--- config.mk ---
export PLATFORM = asap7
export DESIGN_NAME = zanagotchi_core_flat
export DESIGN_NICKNAME = d
export VERILOG_FILES = /design/src/rtl/zanagotchi_pkg.sv /design/src/rtl/zanagotchi_if.sv /design/src/rtl/zanagotchi_sprites.sv /design/src/rtl/zanagotchi_core.sv /design/src/flat_wrapper.sv
export SDC_FILE = /design/constraint.sdc
export NUM_CORES = 1
export LEC_CHECK = 0
export BUFFER_PORTS_ARGS = -buffer_cell BUFx2_ASAP7_75t_R
export CAP_MARGIN = 15
export CORE_UTILIZATION = 40
export CORNER = BC
export DETAILED_ROUTE_END_ITERATION = 10
export PLACE_DENSITY = 0.61
export SETUP_SLACK_MARGIN = 2.0
export SLEW_MARGIN = 20
export SYNTH_ARGS = -nofsm -noshare
export SYNTH_HDL_FRONTEND = slang
export SYNTH_SLANG_ARGS = --single-unit
--- constraint.sdc ---
# times in ps, capacitances in fF
create_clock -name clk -period 390 [get_ports clk]
set_clock_uncertainty 5 [all_clocks]
set_input_delay 19.5 -clock clk [delete_from_list [all_inputs] [get_ports clk]]
set_output_delay 19.5 -clock clk [all_outputs]
set_load 1 [all_outputs]
--- src/rtl/zanagotchi_pkg.sv ---
// Shared types and constants for the Zanagotchi pet engine: state codes,
// per-state attribute steps, saturating arithmetic and the OLED init list.
package zanagotchi_pkg;

    typedef enum logic [3:0] {
        ST_IDLE       = 4'b0000,
        ST_COMENDO    = 4'b0001,
        ST_DORMINDO   = 4'b0010,
        ST_DANDO_AULA = 4'b0011,
        ST_MORTO      = 4'b0100
    } state_t;

    typedef enum logic [1:0] {D_RESET, D_GAP, D_LOW, D_HIGH} disp_t;

    typedef struct packed {
        logic [7:0] fome_up, fome_dn, sono_up, sono_dn, feli_up, feli_dn;
    } delta_t;

    localparam logic [7:0] EAT_GAIN   = 8'd5;
    localparam logic [7:0] SLEEP_GAIN = 8'd5;
    localparam logic [7:0] TEACH_GAIN = 8'd3;
    localparam int         INIT_LEN   = 12;

    function automatic delta_t delta_for(input state_t s);
        delta_t d;
        d = '0;
        case (s)
            ST_IDLE:       begin d.fome_dn = 8'd2; d.sono_dn = 8'd1; d.feli_dn = 8'd1; end
            ST_COMENDO:    begin d.fome_up = EAT_GAIN; d.sono_dn = 8'd1; d.feli_dn = 8'd1; end
            ST_DORMINDO:   begin d.sono_up = SLEEP_GAIN; d.fome_dn = 8'd1; d.feli_dn = 8'd1; end
            ST_DANDO_AULA: begin d.feli_up = TEACH_GAIN; d.fome_dn = 8'd2; d.sono_dn = 8'd2; end
            default:       d = '0;
        endcase
        return d;
    endfunction

    // Each state only moves an attribute one way, so clamping the rise before
    // applying the fall is equivalent to either order.
    function automatic logic [7:0] sat_step(input logic [7:0] v, input logic [7:0] up,
                                            input logic [7:0] dn, input logic [7:0] top);
        logic [8:0] t;
        t = {1'b0, v} + {1'b0, up};
        if (t > {1'b0, top}) t = {1'b0, top};
        if (t < {1'b0, dn}) t = 9'd0;
        else                t = t - {1'b0, dn};
        return t[7:0];
    endfunction

    function automatic logic [7:0] init_cmd(input logic [3:0] idx);
        logic [7:0] c;
        case (idx)
            4'd0:  c = 8'hAE;
            4'd1:  c = 8'h20;
            4'd2:  c = 8'h00;
            4'd3:  c = 8'h21;
            4'd4:  c = 8'h00;
            4'd5:  c = 8'h7F;
            4'd6:  c = 8'h22;
            4'd7:  c = 8'h00;
            4'd8:  c = 8'h07;
            4'd9:  c = 8'h8D;
            4'd10: c = 8'h14;
            4'd11: c = 8'hAF;
            default: c = 8'h00;
        endcase
        return c;
    endfunction

endpackage

--- src/rtl/zanagotchi_if.sv ---
// Write-only SPI link to the SSD1306-style OLED panel.
interface zanagotchi_if;
    logic io_sclk;
    logic io_sdin;
    logic io_cs;
    logic io_dc;
    logic io_reset;

    modport master (output io_sclk, io_sdin, io_cs, io_dc, io_reset);
    modport slave  (input  io_sclk, io_sdin, io_cs, io_dc, io_reset);
endinterface

--- src/rtl/zanagotchi_sprites.sv ---
// Combinational 128x64 image ROM, one picture per pet state.
// Byte index is page-major: page = index[9:7], column = index[6:0], LSB = top row.
module zanagotchi_sprites
    import zanagotchi_pkg::*;
(
    input  logic [3:0] i_state,
    input  logic [9:0] i_index,
    output logic [7:0] o_byte
);
    logic [2:0] w_page;
    logic [6:0] w_col;

    assign w_page = i_index[9:7];
    assign w_col  = i_index[6:0];

    always_comb begin
        o_byte = 8'h00;
        case (i_state)
            ST_IDLE:     o_byte = w_col[0] ? 8'hAA : 8'h55;
            ST_COMENDO:  if (w_col >= 7'd32 && w_col < 7'd96 && w_page >= 3'd2 && w_page < 3'd6)
                             o_byte = 8'hFF;
            ST_DORMINDO: if (w_col[3:0] == 4'd0) o_byte = 8'hFF;
            ST_DANDO_AULA: begin
                if (w_col == 7'd0 || w_col == 7'd127) o_byte = 8'hFF;
                else if (w_page == 3'd0)              o_byte = 8'h01;
                else if (w_page == 3'd7)              o_byte = 8'h80;
            end
            ST_MORTO:    if (w_col[6:4] == w_page) o_byte = 8'hFF;
            default:     o_byte = 8'h00;
        endcase
    end
endmodule

--- src/rtl/zanagotchi_core.sv ---
// Virtual-pet engine: button-driven activity FSM, once-per-second attribute
// updates with sticky death, and a continuous SPI frame streamer for the OLED.
module zanagotchi_core
    import zanagotchi_pkg::*;
#(
    parameter int TICKS_PER_SEC = 100,
    parameter int ATTR_INIT     = 50,
    parameter int ATTR_MAX      = 100,
    parameter int SPI_DIV       = 1
) (
    input  logic        clk,
    input  logic        rst,
    input  logic        b1,
    input  logic        b2,
    output logic [3:0]  estado,
    output logic [7:0]  fome,
    output logic [7:0]  sono,
    output logic [7:0]  felicidade,
    output logic        morreu,
    zanagotchi_if.master oled
);
    localparam int         SEC_W     = $clog2(TICKS_PER_SEC);
    localparam logic [7:0] DIV_LAST  = 8'(SPI_DIV - 1);
    localparam logic [3:0] INIT_LAST = 4'(INIT_LEN - 1);

    state_t             r_estado, w_estado_next, w_btn_state, r_frame_state, w_frame_state_next;
    logic [1:0]         r_prev, w_code;
    logic [SEC_W-1:0]   r_sec_cnt;
    logic [7:0]         r_fome, r_sono, r_feli, w_fome_upd, w_sono_upd, w_feli_upd;
    logic               r_morreu, w_event, w_tick, w_live, w_fatal;
    delta_t             w_delta;

    disp_t              r_dstate, w_dstate_next;
    logic [1:0]         r_rcnt, w_rcnt_next;
    logic [7:0]         r_div, w_div_next, r_shift, w_shift_next, w_sprite_byte;
    logic [2:0]         r_bit, w_bit_next;
    logic [3:0]         r_cmd_idx, w_cmd_idx_next;
    logic [9:0]         r_pix_idx, w_pix_idx_next;
    logic               r_dc, w_dc_next, r_in_frame, w_in_frame_next;
    logic [3:0]         w_sprite_state;

    always_comb begin
        w_code      = {b1, b2};
        w_event     = (w_code != r_prev) && (w_code != 2'b00);
        w_tick      = (r_sec_cnt == SEC_W'(TICKS_PER_SEC - 1));
        w_btn_state = r_estado;
        if (w_event) begin
            case (r_estado)
                ST_IDLE: case (w_code)
                    2'b10:   w_btn_state = ST_COMENDO;
                    2'b01:   w_btn_state = ST_DORMINDO;
                    2'b11:   w_btn_state = ST_DANDO_AULA;
                    default: w_btn_state = r_estado;
                endcase
                ST_COMENDO:    if (w_code == 2'b10) w_btn_state = ST_IDLE;
                ST_DORMINDO:   if (w_code == 2'b01) w_btn_state = ST_IDLE;
                ST_DANDO_AULA: if (w_code == 2'b11) w_btn_state = ST_IDLE;
                default:       w_btn_state = r_estado;
            endcase
        end
        w_delta    = delta_for(r_estado);
        w_fome_upd = sat_step(r_fome, w_delta.fome_up, w_delta.fome_dn, 8'(ATTR_MAX));
        w_sono_upd = sat_step(r_sono, w_delta.sono_up, w_delta.sono_dn, 8'(ATTR_MAX));
        w_feli_upd = sat_step(r_feli, w_delta.feli_up, w_delta.feli_dn, 8'(ATTR_MAX));
        w_live     = w_tick && (r_estado != ST_MORTO);
        w_fatal    = w_live && (w_fome_upd == 8'd0 || w_sono_upd == 8'd0 || w_feli_upd == 8'd0);
        // Death overrides any button event landing on the same edge.
        w_estado_next = w_fatal ? ST_MORTO : w_btn_state;
    end

    always_ff @(posedge clk) begin
        if (rst) begin
            r_estado  <= ST_IDLE;
            r_prev    <= 2'b00;
            r_sec_cnt <= '0;
            r_fome    <= 8'(ATTR_INIT);
            r_sono    <= 8'(ATTR_INIT);
            r_feli    <= 8'(ATTR_INIT);
            r_morreu  <= 1'b0;
        end else begin
            r_estado  <= w_estado_next;
            r_prev    <= w_code;
            r_sec_cnt <= w_tick ? '0 : r_sec_cnt + 1'b1;
            if (w_live) begin
                r_fome <= w_fome_upd;
                r_sono <= w_sono_upd;
                r_feli <= w_feli_upd;
            end
            r_morreu  <= r_morreu | w_fatal;
        end
    end

    // The image for a frame is chosen from the live state only at byte 0.
    assign w_sprite_state = (r_pix_idx == 10'd0) ? r_estado : r_frame_state;

    zanagotchi_sprites u_sprites (
        .i_state (w_sprite_state),
        .i_index (r_pix_idx),
        .o_byte  (w_sprite_byte)
    );

    always_comb begin
        w_dstate_next      = r_dstate;
        w_rcnt_next        = r_rcnt;
        w_div_next         = r_div;
        w_bit_next         = r_bit;
        w_shift_next       = r_shift;
        w_dc_next          = r_dc;
        w_cmd_idx_next     = r_cmd_idx;
        w_pix_idx_next     = r_pix_idx;
        w_in_frame_next    = r_in_frame;
        w_frame_state_next = r_frame_state;
        case (r_dstate)
            D_RESET: begin
                if (r_rcnt == 2'd3) w_dstate_next = D_GAP;
                else                w_rcnt_next   = r_rcnt + 2'd1;
            end
            D_GAP: begin
                w_shift_next  = r_in_frame ? w_sprite_byte : init_cmd(r_cmd_idx);
                w_dc_next     = r_in_frame;
                if (r_in_frame && r_pix_idx == 10'd0) w_frame_state_next = r_estado;
                w_bit_next    = 3'd0;
                w_div_next    = 8'd0;
                w_dstate_next = D_LOW;
            end
            D_LOW: begin
                if (r_div == DIV_LAST) begin
                    w_div_next    = 8'd0;
                    w_dstate_next = D_HIGH;
                end else begin
                    w_div_next = r_div + 8'd1;
                end
            end
            D_HIGH: begin
                if (r_div != DIV_LAST) begin
                    w_div_next = r_div + 8'd1;
                end else if (r_bit != 3'd7) begin
                    w_div_next    = 8'd0;
                    w_bit_next    = r_bit + 3'd1;
                    w_shift_next  = {r_shift[6:0], 1'b0};
                    w_dstate_next = D_LOW;
                end else begin
                    w_div_next    = 8'd0;
                    w_dstate_next = D_GAP;
                    if (r_in_frame)                  w_pix_idx_next  = r_pix_idx + 10'd1;
                    else if (r_cmd_idx == INIT_LAST) w_in_frame_next = 1'b1;
                    else                             w_cmd_idx_next  = r_cmd_idx + 4'd1;
                end
            end
            default: w_dstate_next = D_RESET;
        endcase
    end

    always_ff @(posedge clk) begin
        if (rst) begin
            r_dstate      <= D_RESET;
            r_rcnt        <= 2'd0;
            r_div         <= 8'd0;
            r_bit         <= 3'd0;
            r_shift       <= 8'd0;
            r_dc          <= 1'b0;
            r_cmd_idx     <= 4'd0;
            r_pix_idx     <= 10'd0;
            r_in_frame    <= 1'b0;
            r_frame_state <= ST_IDLE;
        end else begin
            r_dstate      <= w_dstate_next;
            r_rcnt        <= w_rcnt_next;
            r_div         <= w_div_next;
            r_bit         <= w_bit_next;
            r_shift       <= w_shift_next;
            r_dc          <= w_dc_next;
            r_cmd_idx     <= w_cmd_idx_next;
            r_pix_idx     <= w_pix_idx_next;
            r_in_frame    <= w_in_frame_next;
            r_frame_state <= w_frame_state_next;
        end
    end

    assign estado        = r_estado;
    assign fome          = r_fome;
    assign sono          = r_sono;
    assign felicidade    = r_feli;
    assign morreu        = r_morreu;
    assign oled.io_sclk  = (r_dstate == D_HIGH);
    assign oled.io_cs    = !(r_dstate == D_LOW || r_dstate == D_HIGH);
    assign oled.io_sdin  = (r_dstate == D_LOW || r_dstate == D_HIGH) && r_shift[7];
    assign oled.io_dc    = r_dc;
    assign oled.io_reset = (r_dstate != D_RESET);
endmodule

--- src/flat_wrapper.sv ---
// flat-port wrapper written by rule: the top's interface ports become plain ports
module zanagotchi_core_flat import zanagotchi_pkg::*;
#(
    parameter int TICKS_PER_SEC = 100,
    parameter int ATTR_INIT     = 50,
    parameter int ATTR_MAX      = 100,
    parameter int SPI_DIV       = 1
)
  (clk, rst, b1, b2, estado, fome, sono, felicidade, morreu, oled_io_sclk, oled_io_sdin, oled_io_cs, oled_io_dc, oled_io_reset);
  zanagotchi_if oled_i ();
  input  logic clk;
  input  logic rst;
  input  logic b1;
  input  logic b2;
  output logic [3:0] estado;
  output logic [7:0] fome;
  output logic [7:0] sono;
  output logic [7:0] felicidade;
  output logic morreu;
  output wire logic [$bits(oled_i.io_sclk)-1:0] oled_io_sclk;
  output wire logic [$bits(oled_i.io_sdin)-1:0] oled_io_sdin;
  output wire logic [$bits(oled_i.io_cs)-1:0] oled_io_cs;
  output wire logic [$bits(oled_i.io_dc)-1:0] oled_io_dc;
  output wire logic [$bits(oled_i.io_reset)-1:0] oled_io_reset;
  assign oled_io_sclk = oled_i.io_sclk;
  assign oled_io_sdin = oled_i.io_sdin;
  assign oled_io_cs = oled_i.io_cs;
  assign oled_io_dc = oled_i.io_dc;
  assign oled_io_reset = oled_i.io_reset;
  zanagotchi_core #(.TICKS_PER_SEC(TICKS_PER_SEC), .ATTR_INIT(ATTR_INIT), .ATTR_MAX(ATTR_MAX), .SPI_DIV(SPI_DIV)) u_core (.clk(clk), .rst(rst), .b1(b1), .b2(b2), .estado(estado), .fome(fome), .sono(sono), .felicidade(felicidade), .morreu(morreu), .oled(oled_i));
endmodule
==> results of run 1 <==
==> sequential cells by signal, indices dropped and copies added (netlist names), named ones only <==
name                  cells
u_core.r_in_frame         1
u_core.r_pix_idx         10
u_core.r_dstate           2
u_core.r_bit              3
u_core.r_shift            8
u_core.fome               7
u_core.felicidade         7
u_core.r_rcnt             2
u_core.r_cmd_idx          4
u_core.r_sec_cnt          7
u_core.morreu             1
u_core.oled.io_dc         1
u_core.r_prev             2
u_core.estado             3
u_core.r_frame_state      3
u_core.r_div              8
u_core.sono               7
==> worst max-delay path, stage by stage (launching register included) <==
cell	delay [ps]
DFFHQNx1_ASAP7_75t_R	44
INVx1_ASAP7_75t_R	11
OR3x1_ASAP7_75t_R	37
AO21x2_ASAP7_75t_R	32
AO21x2_ASAP7_75t_R	24
FAx1_ASAP7_75t_R	35
AND3x1_ASAP7_75t_R	25
AO32x1_ASAP7_75t_R	28
AND3x1_ASAP7_75t_R	23
AND2x2_ASAP7_75t_R	20
AND3x1_ASAP7_75t_R	26
NOR2x1_ASAP7_75t_R	12
AO32x1_ASAP7_75t_R	26
AND2x2_ASAP7_75t_R	14
==> worst min-delay path by stage <==
stage / depth (start not counted) / start / slack, ps / end
detailed placement: 1 / u_core.r_rcnt[1]$_SDFFE_PP0P_ / 35 / u_core.r_rcnt[0]$_SDFFE_PP0P_
global placement: 1 / u_core.r_rcnt[1]$_SDFFE_PP0P_ / 33 / u_core.r_rcnt[0]$_SDFFE_PP0P_
floorplan: 1 / rst / 13 / u_core.r_cmd_idx[3]$_SDFFE_PP0P_
CTS: 4 / b1 / 5 / u_core.r_prev[1]$_SDFF_PP0_
global route: 4 / b1 / 6 / u_core.r_prev[1]$_SDFF_PP0_
finish: 4 / b1 / 8 / u_core.r_prev[1]$_SDFF_PP0_
==> repair_timing <==
item,4_1_cts,5_1_grt
endpoints found under the hold margin,3,0
setup buffers,0,0
hold buffers,4,0
==> final cells by class <==
class	instances	area, um^2	area share [%]
Multi-Input combinational cell	451	48.25	56.45
Sequential cell	84	24.49	28.66
Timing Repair Buffer	52	4.010	4.691
Inverter	67	3.047	3.565
Tap cell	102	2.974	3.480
Clock buffer	12	1.910	2.235
Clock inverter	4	0.6124	0.7165
Tie cell	4	0.1750	0.2047
==> report_power, final <==
group / internal [uW] / switching, uW / total (uW)
registers: 357 / 18.4 / 375
clock network: 138 / 128 / 266
logic: 76.6 / 101 / 177
total: 571 / 247 / 818
==> cells by family after synthesis <==
group,Yosys count,share of synthesized area [%]
AOI/OAI and AO/OA,162,23.13
buffers and inverters,108,7.999
adders and majority gates,4,0.8478
xor gates and xnor gates,32,6.524
DFF,84,30.96
other,1,0.05529
and+or+nand+nor,253,30.48
==> layer usage <==
metal,part of all wire [%],global-route usage [%]
M7,0,0
M6,0,0
M5,2.4,2.219
M4,6.4,1.386
M3,50,14.32
M2,41,16.35
==> cell usage in the layout (no fill, tap or decap), types with 10 or more instances in the layout <==
master                count
DFFHQNx1_ASAP7_75t_R     84
INVx1_ASAP7_75t_R        64
AO21x1_ASAP7_75t_R       43
AND3x1_ASAP7_75t_R       42
NAND2x1_ASAP7_75t_R      41
BUFx2_ASAP7_75t_R        37
OA21x2_ASAP7_75t_R       36
OR3x1_ASAP7_75t_R        35
NOR2x1_ASAP7_75t_R       35
AND2x2_ASAP7_75t_R       32
XNOR2x2_ASAP7_75t_R      19
OA211x2_ASAP7_75t_R      16
OAI21x1_ASAP7_75t_R      15
BUFx3_ASAP7_75t_R        15
OR2x2_ASAP7_75t_R        13
AND4x1_ASAP7_75t_R       13
AOI21x1_ASAP7_75t_R      12
OR4x1_ASAP7_75t_R        12
XOR2x2_ASAP7_75t_R       11
AO32x1_ASAP7_75t_R       11
OR5x1_ASAP7_75t_R        10
==> metrics by stage <==
stage	utilization [%]	std cells	power, uW	hold WS (ps)
final	44.38	776	818.0	8.138
after global routing	44.38	776	841.9	6.347
after CTS	44.38	776	824.1	5.494
after detailed placement	42.92	756	565.2	35.10
after global placement	42.92	756	563.2	33.41
after floorplan	-	647	542.5	13.17
==> results.txt, run 1 <==
----------------------------------------------------
[Outcome]
  Status ... completed

[Yosys]
  Number of distinct library cells after synthesis ... 48
  Area share of the leading cell type in the synthesized netlist ... 30.96%
  Synthesized cell area ... 79.11 um^2
  Top post-synthesis cells by count ... DFFHQNx1_ASAP7_75t_R (84), INVx1_ASAP7_75t_R (64), AO21x1_ASAP7_75t_R (43)
  Syn Inst Count ... 644
  Most common cell in the synthesized netlist ... DFFHQNx1_ASAP7_75t_R
  Sequential share of the synthesized area ... 30.96%
  Flip-flop and latch count after synthesis ... 84
  Most frequently used flop master after synthesis ... DFFHQNx1_ASAP7_75t_R
  Leading post-synthesis cells by cell area ... DFFHQNx1_ASAP7_75t_R (31%), AO21x1_ASAP7_75t_R (4.8%), AND3x1_ASAP7_75t_R (4.6%)
  Async set-reset flop share out of synthesis ... 0%
  Ys Warns ... 1
  Syn avg cell area ... 0.1228 um^2
  Library cell occupying the most area in the post-synthesis netlist ... DFFHQNx1_ASAP7_75t_R

[Routing]
  First-pass iteration count of the detailed router ... 4
  DRT antenna net count ... 0
  Wire length the detailed router placed on M2 ... 624 um
  DRC violations left ... 0
  Average wire per standard cell ... 1.960 um
  DRT Wirelength ... 1.521 mm
  Number of vias after detailed routing ... 5668
  M4 WL post-DR ... 97 um
  Length of routed M3 wiring ... 762 um
  Post-DR vias/cell ... 7.304
  Drt initial violations ... 175

[Floorplanning]
  Area of the core ... 192.6 um^2
  Die width ... 16.06 um
  I/O pin cnt ... 38
  Full die area ... 258.0 um^2
  Vertical extent of the die ... 16.06 um
  Placement Rows ... 51
  Starting density of the core ... 41.08%

[STA]
  Total of endpoints with negative setup slack in the final report ... 0
  Final Hold Viols ... 0
  Final critical delay including setup and external delays ... 366.7 ps
  Final TNS setup ... 0 ps
  Unrepaired setup endpoints after global routing ... false
  Final critical-path share of the clock period ... 94.03%
  Crit path setup slack, layout ... 23.26 ps
  Max-slew violations ... 0
  Max-slew headroom at the worst pin ... 64.51%
  Highest clock rate ... 2727 MHz
  Actual transition at the worst max-transition pin ... 113.6 ps

[Worst setup path]
  Setup crit start ... u_core.estado[2]$_SDFFE_PP0P_
  Data required, critical path ... 433 ps
  Critical Path End Type ... flip-flop
  Data arrival time at the worst-slack endpoint ... 409 ps
  Worst Setup Start Kind ... flip-flop
  Startpoint of the worst-slack reg-to-reg timing path ... u_core.estado[2]$_SDFFE_PP0P_
  Crit path to ... u_core.sono[2]$_SDFFE_PP0P_
  Maximum fanout encountered on the critical timing path ... 7
  R2r worst-path depth ... 13
  Worst r2r dst ... u_core.sono[2]$_SDFFE_PP0P_
  Crit Path Class ... reg -> reg
  FF-to-FF setup slack ... 23 ps

[CTS]
  Clock slew seen by the registers of the worst setup and hold paths ... 21 ps
  Buffers from clock root to sink, at most ... 2
  CTS buffer count ... 9
  CTS Root Cell ... BUFx4_ASAP7_75t_R
  TritonCTS Sinks ... 84
  H-tree depth ... 3
  Later-pin clock latency in the skew report ... 50 ps
  Number of gates given a new drive strength after cts ... 0
  TritonCTS clock tree ... done

[Global route]
  GRT Overall Usage ... 7.064%
  Leftover overflow at the end of global routing ... 0
  Maximum number of pins on one net before global-route repair ... 42
  Wire length of the first global-routing pass ... 2.435 mm
  Vias in the first global route ... 5228

[Place]
  Input/output buffers ... 33
  Final GP Congestion ... 0.5786
  Post-Place Cell Area ... 82.65 um^2
  Placement-stage worst setup slack ... 28.23 ps
  Detail Placement HPWL ... 1.097 mm

[Power]
  Pwr Density ... 9571 nW/um^2
  Leak pwr ... 0.05885 uW
  Maximum resistive drop on vdd ... 2.629 mV

[Job]
  Max-Cap Viols ... 0

[Finish]
  Fraction of layout instances using a drive strength above 1 ... 32.34%
  Count of antenna diodes in the layout ... 0
  Nets ... 675
  Post-Layout Inst Area ... 85.47 um^2
  Synthesis-to-finish area growth ... 8.036%
  Filler Cells Inserted ... 1007

[Hold path]
  Worst min-delay path category ... in -> reg

----------------------------------------------------
Power figures use the tool's default switching activity.
==> inputs of run 2 (changes only) <==
Settings changed: CORE_UTILIZATION 40 to 44, GPL_ROUTABILITY_DRIVEN from default to 0, PLACE_DENSITY 0.61 to 0.65.
==> run 2 against run 1 <==
  * Global-route usage is 0.51 points higher
  * Final cell count is 0.26% lower
  * Largest power group unchanged
  * Utilization is 4.0 points higher
==> results.txt, run 2 (synthesized netlist as in run 1, its figures left out) <==
----------------------------------------------------
[Power]
  Maximum resistive drop on vdd ... 3.023 mV (+15%)
  Pwr Density ... 9264 nW/um^2 (-3.2%)
  Switching portion of total power ... 32.22% (+2.0 points)
  Net switching power ... 254.9 uW (+3.2%)
  Sequential fraction of design power ... 47.4% (+1.6 points)
  Share of power burned in combinational logic ... 22.5% (+0.8 points)
  Leak pwr ... 0.05873 uW (-0.19%)
  Clock share of power ... 30.1% (-2.4 points)
  Internal portion of total power ... 536.1 uW (-6.1%)

[Outcome]
  Status ... completed

[CTS]
  TritonCTS Sinks ... 84 (unchanged)
  CTS buffer count ... 9 (unchanged)
  Clock slew seen by the registers of the worst setup and hold paths ... 22 ps (about the same)
  H-tree depth ... 3 (unchanged)
  CTS Root Cell ... BUFx4_ASAP7_75t_R
  Later-pin clock latency in the skew report ... 50 ps (about the same)
  Buffers from clock root to sink, at most ... 2 (unchanged)
  TritonCTS clock tree ... done

[STA]
  Crit path setup slack, layout ... 17.67 ps (-5.595 ps)
  Unrepaired setup endpoints after global routing ... false
  Final Hold Viols ... 0 (unchanged)
  Final TNS setup ... 0 ps (unchanged)
  Total of endpoints with negative setup slack in the final report ... 0 (unchanged)
  Final critical-path share of the clock period ... 95.47% (+1.4 points)
  Highest clock rate ... 2686 MHz (-1.5%)
  Max-slew violations ... 0 (unchanged)
  Max-slew headroom at the worst pin ... 67.09% (+2.6 points)
  Actual transition at the worst max-transition pin ... 105.3 ps (-8.237 ps)
  Final critical delay including setup and external delays ... 372.3 ps (+5.595 ps)

[Worst setup path]
  Critical Path End Type ... flip-flop
  Crit Path Class ... reg -> reg
  Data required, critical path ... 423 ps (-10 ps)
  Data arrival time at the worst-slack endpoint ... 405 ps (-4 ps)
  Worst Setup Start Kind ... flip-flop
  Maximum fanout encountered on the critical timing path ... 9 (+2)
  Setup crit start ... u_core.estado[2]$_SDFFE_PP0P_
  Startpoint of the worst-slack reg-to-reg timing path ... u_core.estado[2]$_SDFFE_PP0P_

[Finish]
  Most used cells in the layout excluding fill and tap cells ... DFFHQNx1_ASAP7_75t_R (84), INVx1_ASAP7_75t_R (64), AO21x1_ASAP7_75t_R (43)
  Most flop-heavy register ... u_core.r_pix_idx
  Fraction of layout instances using a drive strength above 1 ... 32.54% (+0.20 points)
  Count of antenna diodes in the layout ... 0 (unchanged)
  Synthesis-to-finish area growth ... 7.943% (about the same)
  Nets ... 677 (+0.30%)
  Number of flip-flops in the largest register ... 10 (unchanged)
  Filler Cells Inserted ... 898 (-11%)
  Biggest registers after layout ... u_core.r_pix_idx x10, u_core.r_div x8, u_core.r_shift x8
  Register cell area after layout ... 24.49 um^2 (unchanged)
  Post-Layout Inst Area ... 85.40 um^2 (about the same)
  Footprint of the multi-input gates ... 48.25 um^2 (unchanged)
  Most common cell after layout, fill and taps aside ... DFFHQNx1_ASAP7_75t_R

[Routing]
  Post-DR vias/cell ... 7.313 (+0.12%)
  DRT antenna net count ... 0 (unchanged)
  First-pass iteration count of the detailed router ... 4 (unchanged)
  Drt initial violations ... 183 (+4.6%)
  Average wire per standard cell ... 1.897 um (-3.2%)
  Number of vias after detailed routing ... 5660 (-0.14%)
  DRT Wirelength ... 1.468 mm (-3.5%)
  DRC violations left ... 0 (unchanged)

[Global route]
  Maximum number of pins on one net before global-route repair ... 42 (unchanged)
  Vias in the first global route ... 5289 (+1.2%)
  Leftover overflow at the end of global routing ... 0 (unchanged)
  Wire length of the first global-routing pass ... 2.415 mm (-0.82%)
  GRT Overall Usage ... 7.570% (+0.51 points)

[Place]
  Placement-stage worst setup slack ... 8.671 ps (-19.56 ps)
  Post-Place Cell Area ... 82.54 um^2 (-0.14%)
  Detail Placement HPWL ... 1.044 mm (-4.9%)
  Input/output buffers ... 33 (unchanged)

[Hold path]
  Worst min-delay path category ... in -> reg
  Worst Min Path Start ... b2

[Floorplanning]
  I/O pin cnt ... 38 (unchanged)
  Placement Rows ... 49 (-3.9%)
  Starting density of the core ... 44.83% (+3.8 points)
  Full die area ... 237.4 um^2 (-8.0%)
  Vertical extent of the die ... 15.41 um (-4.1%)
  Area of the core ... 176.5 um^2 (-8.4%)
  Die width ... 15.41 um (-4.1%)

[Job]
  Max-Cap Viols ... 0 (unchanged)

----------------------------------------------------
run 2: cell type report:
cell class | count | share of cell area [%]
clock buffers | 10 | 1.588
tie cells | 4 | 0.2049
flip-flops and latches | 84 | 28.68
well taps | 98 | 3.346
inverters | 67 | 3.568
multi-input cells | 451 | 56.50
repair buffers | 54 | 4.900
clock inverters | 6 | 1.212
run 2: worst paths after layout:
path | slack, ps | end | depth (start not counted)
setup / recovery | 18 | u_core.estado[1]$_SDFFE_PP0P_ | 13
hold / removal | 8 | u_core.r_prev[0]$_SDFF_PP0_ | 4
setup reg to reg | 18 | u_core.estado[1]$_SDFFE_PP0P_ | 13
hold reg to reg | 35 | u_core.r_rcnt[0]$_SDFFE_PP0P_ | 1
run 2: through the flow:
stage	hold slack (ps)	power, uW	utilization (%)	cells
after detailed placement	34.62	563.8	46.77	752
after floorplan	13.17	542.5	-	647
final	8.223	791.1	48.39	774
after global placement	33.32	561.1	46.77	752
after CTS	6.585	793.8	48.29	772
after global routing	6.231	815.0	48.39	774
run 2: routing by layer:
metal	wire (um)	share of wire (%)	GRT usage, %	up-vias
M1	-	-	-	2281
M2	580	40	16.86	3052
M3	747	51	15.51	278
M4	96	6.5	1.516	49
M5	44	3.0	2.846	0
M6	0	0	0	0
M7	0	0	0	-
run 2: repair_timing:
| action | 4_1_cts | 5_1_grt |
|---|---|---|
| setup buffers | 0 | 2 |
| resized for setup | 0 | 0 |
| setup endpoints to repair | 0 | 2 |
| endpoints found under the hold margin | 2 | 0 |
| hold buffers | 4 | 0 |
run 2: worst max-delay path: stages, from the launching register on:
cell and delay [ps]:
DFFHQNx1_ASAP7_75t_R 45, INVx1_ASAP7_75t_R 11, OR3x1_ASAP7_75t_R 40, AO21x2_ASAP7_75t_R 35, AO21x2_ASAP7_75t_R 24, FAx1_ASAP7_75t_R 31
BUFx3_ASAP7_75t_R 25, AO32x1_ASAP7_75t_R 27, XNOR2x1_ASAP7_75t_R 20, AOI211x1_ASAP7_75t_R 9, OA211x2_ASAP7_75t_R 24, OA211x2_ASAP7_75t_R 24
OA31x2_ASAP7_75t_R 22, AOI211x1_ASAP7_75t_R 13
run 2: power groups by stage:
stage / sequential, uW / clock [uW] / combinational (uW)
global placement: 388 / 0 / 173
finish: 375 / 238 / 178
floorplan: 384 / 0 / 158
CTS: 375 / 242 / 177
global route: 376 / 253 / 186
detailed placement: 389 / 0 / 175
==> inputs of run 3 (changes only) <==
Clock period 390 ps to 440 ps, I/O delays scaled along.
==> run 3 against run 2 <==
  * Via count is 0.95% lower
  * Clock power is 4% lower
  * Sequential power decreased by 9.6%
  * Count of clock-buffer cells in the layout rose by 2
  * Sequential cell count unchanged
  * Design area is 1.1% lower
  * Critical path type unchanged
==> results.txt, run 3 (synthesized netlist as in run 1, its figures left out) <==
----------------------------------------------------
[Finish]
  Fraction of layout instances using a drive strength above 1 ... 31.43% (-1.1 points)
  Synthesis-to-finish area growth ... 6.782%
  Count of antenna diodes in the layout ... 0 (unchanged)
  Filler Cells Inserted ... 908 (+1.1%)
  Biggest registers after layout ... u_core.r_pix_idx x10, u_core.r_div x8, u_core.r_shift x8
  Number of flip-flops in the largest register ... 10 (unchanged)
  Register cell area after layout ... 24.49 um^2 (unchanged)
  Footprint of the multi-input gates ... 48.25 um^2 (unchanged)
  Most common cell after layout, fill and taps aside ... DFFHQNx1_ASAP7_75t_R
  Most used cells in the layout excluding fill and tap cells ... DFFHQNx1_ASAP7_75t_R (84), INVx1_ASAP7_75t_R (64), AO21x1_ASAP7_75t_R (43)
  Nets ... 666 (-1.6%)
  Most flop-heavy register ... u_core.r_pix_idx

[Global route]
  Maximum number of pins on one net before global-route repair ... 42 (unchanged)
  Leftover overflow at the end of global routing ... 0 (unchanged)
  Wire length of the first global-routing pass ... 2.416 mm (about the same)
  GRT Overall Usage ... 7.579% (+0.0089 points)
  Vias in the first global route ... 5226 (-1.2%)

[Routing]
  Post-DR vias/cell ... 7.347 (+0.47%)
  Highest metal layer with signal wires ... M5
  M4 WL post-DR ... 97 um (+1.0%)
  Average wire per standard cell ... 1.938 um (+2.2%)
  DRC violations left ... 0 (unchanged)
  First-pass iteration count of the detailed router ... 4 (unchanged)
  DRT antenna net count ... 0 (unchanged)
  Drt initial violations ... 220 (+20%)
  Wire length the detailed router placed on M2 ... 589 um (+1.6%)
  Length of routed M3 wiring ... 752 um (+0.67%)
  DRT Wirelength ... 1.479 mm (+0.75%)
  Number of vias after detailed routing ... 5606 (-0.95%)

[Floorplanning]
  I/O pin cnt ... 38 (unchanged)
  Vertical extent of the die ... 15.41 um (unchanged)
  Full die area ... 237.4 um^2 (unchanged)
  Area of the core ... 176.5 um^2 (unchanged)
  Placement Rows ... 49 (unchanged)
  Starting density of the core ... 44.83% (unchanged)
  Die width ... 15.41 um (unchanged)

[STA]
  Highest clock rate ... 2430 MHz (-9.5%)
  Total of endpoints with negative setup slack in the final report ... 0 (unchanged)
  Final critical-path share of the clock period ... 93.53% (-1.9 points)
  Max-slew violations ... 0 (unchanged)
  Unrepaired setup endpoints after global routing ... false
  Final Hold Viols ... 0 (unchanged)
  Final TNS setup ... 0 ps (unchanged)
  Actual transition at the worst max-transition pin ... 138.3 ps (+33.02 ps)
  Max-slew headroom at the worst pin ... 56.77% (-10 points)
  Final critical delay including setup and external delays ... 411.5 ps (+39.21 ps)

[CTS]
  H-tree depth ... 3 (unchanged)
  Buffers from clock root to sink, at most ... 2 (unchanged)
  Post-CTS Hold Fix Bufs ... 4 (unchanged)
  Count of buffers added by post-CTS timing repair for setup ... 0 (unchanged)
  TritonCTS Sinks ... 84 (unchanged)
  Later-pin clock latency in the skew report ... 49 ps (about the same)
  Number of gates given a new drive strength after cts ... 0 (unchanged)
  Clock slew seen by the registers of the worst setup and hold paths ... 22 ps (about the same)
  CTS buffer count ... 9 (unchanged)
  TritonCTS clock tree ... done
  CTS Root Cell ... BUFx4_ASAP7_75t_R

[Worst setup path]
  CP max stage delay ... 61 ps (+15 ps)
  Crit path buffers/inverters ... 0 (-2)
  Maximum fanout encountered on the critical timing path ... 11 (+2)
  Worst Setup Start Kind ... flip-flop
  Cell-by-cell trace of the critical path ... OR3x1, AO21x2, AO21x2, FAx1, AND3x1, AO32x1, XNOR2x1, AOI211x1, OA211x2, OA211x2, OA31x2, AOI211x1
  Slowest stage cell, crit path ... DFFHQNx1_ASAP7_75t_R
  Crit Path Class ... reg -> reg
  Critical Path End Type ... flip-flop
  Data arrival time at the worst-slack endpoint ... 446 ps (+41 ps)
  Data required, critical path ... 474 ps (+51 ps)
  Cell class contributing the biggest share of worst-path delay ... compound AO/OA/AOI/OAI gates

[Power]
  Net switching power ... 216.4 uW (-15%)
  Internal portion of total power ... 497.9 uW (-7.1%)
  Maximum resistive drop on vdd ... 3.737 mV (+24%)
  Share of power burned in combinational logic ... 20.6% (-1.9 points)
  Clock share of power ... 32.0% (+1.9 points)
  Pwr Density ... 8456 nW/um^2 (-8.7%)
  Switching portion of total power ... 30.29% (-1.9 points)
  Sequential fraction of design power ... 47.4% (about the same)
  Leak pwr ... 0.05776 uW (-1.7%)
  Post-layout power ... 714.3 uW (-9.7%)

[Place]
  Detail Placement HPWL ... 1.053 mm (+0.88%)
  Input/output buffers ... 33 (unchanged)

[Job]
  Max-Cap Viols ... 0 (unchanged)

[Outcome]
  Status ... completed

[Hold path]
  Worst min-delay path category ... in -> reg

----------------------------------------------------
## run 3: cell count changes in the layout (fill, tap and decap cells not counted)
cell	before	now
CKINVDCx5p33_ASAP7_75t_R	2	1
INVx5_ASAP7_75t_R	3	2
BUFx12_ASAP7_75t_R	0	2
BUFx3_ASAP7_75t_R	17	6
## run 3: power groups by stage
stage	registers [uW]	logic (uW)	clock network, uW
6_report	339	147	229
5_1_grt	340	154	242
4_1_cts	339	147	233
3_5_place_dp	351	146	0
3_3_place_gp	350	144	0
2_1_floorplan	341	140	0
## run 3: worst paths after layout
path                                       from                            end  slack [ps]  cells after the start
hold / removal                               b1    u_core.r_prev[1]$_SDFF_PP0_          12                      4
hold reg to reg   u_core.r_rcnt[1]$_SDFFE_PP0P_  u_core.r_rcnt[0]$_SDFFE_PP0P_          34                      1
setup / recovery  u_core.estado[1]$_SDFFE_PP0P_  u_core.estado[1]$_SDFFE_PP0P_          28                     12
setup reg to reg  u_core.estado[1]$_SDFFE_PP0P_  u_core.estado[1]$_SDFFE_PP0P_          28                     12
## run 3: routing by layer
| layer | track usage (%) | vias to the layer above |
|---|---|---|
| M1 | - | 2258 |
| M7 | 0 | - |
| M3 | 15.61 | 247 |
| M6 | 0 | 0 |
| M5 | 2.491 | 0 |
| M2 | 17.18 | 3063 |
| M4 | 1.435 | 38 |
## run 3: final cells by class
type / count / area share [%]
clock buffers: 12 / 2.157
clock inverters: 4 / 0.7249
inverters: 67 / 3.607
multi-input cells: 451 / 57.11
flip-flops and latches: 84 / 29.00
well taps: 98 / 3.383
tie cells: 4 / 0.2071
repair buffers: 43 / 3.814
## run 3: stage by stage
step / cells / hold slack, ps / util (%) / setup WS, ps / area (um^2)
finish: 763 / 11.86 / 47.87 / 28.46 / 84.48
global route: 763 / 9.656 / 47.87 / 16.92 / 84.48
CTS: 763 / 9.962 / 47.87 / 32.63 / 84.48
detailed placement: 743 / 34.09 / 46.33 / 31.25 / 81.75
global placement: 743 / 33.39 / 46.33 / 40.93 / 81.75
floorplan: 647 / 15.67 / - / 68.21 / 79.24
## run 3: worst register-to-register path: stages, from the launching register on
cell	delay, ps
DFFHQNx1_ASAP7_75t_R	61
OR3x1_ASAP7_75t_R	51
AO21x2_ASAP7_75t_R	38
AO21x2_ASAP7_75t_R	25
FAx1_ASAP7_75t_R	52
AND3x1_ASAP7_75t_R	27
AO32x1_ASAP7_75t_R	28
XNOR2x1_ASAP7_75t_R	21
AOI211x1_ASAP7_75t_R	10
OA211x2_ASAP7_75t_R	25
OA211x2_ASAP7_75t_R	24
OA31x2_ASAP7_75t_R	22
AOI211x1_ASAP7_75t_R	13
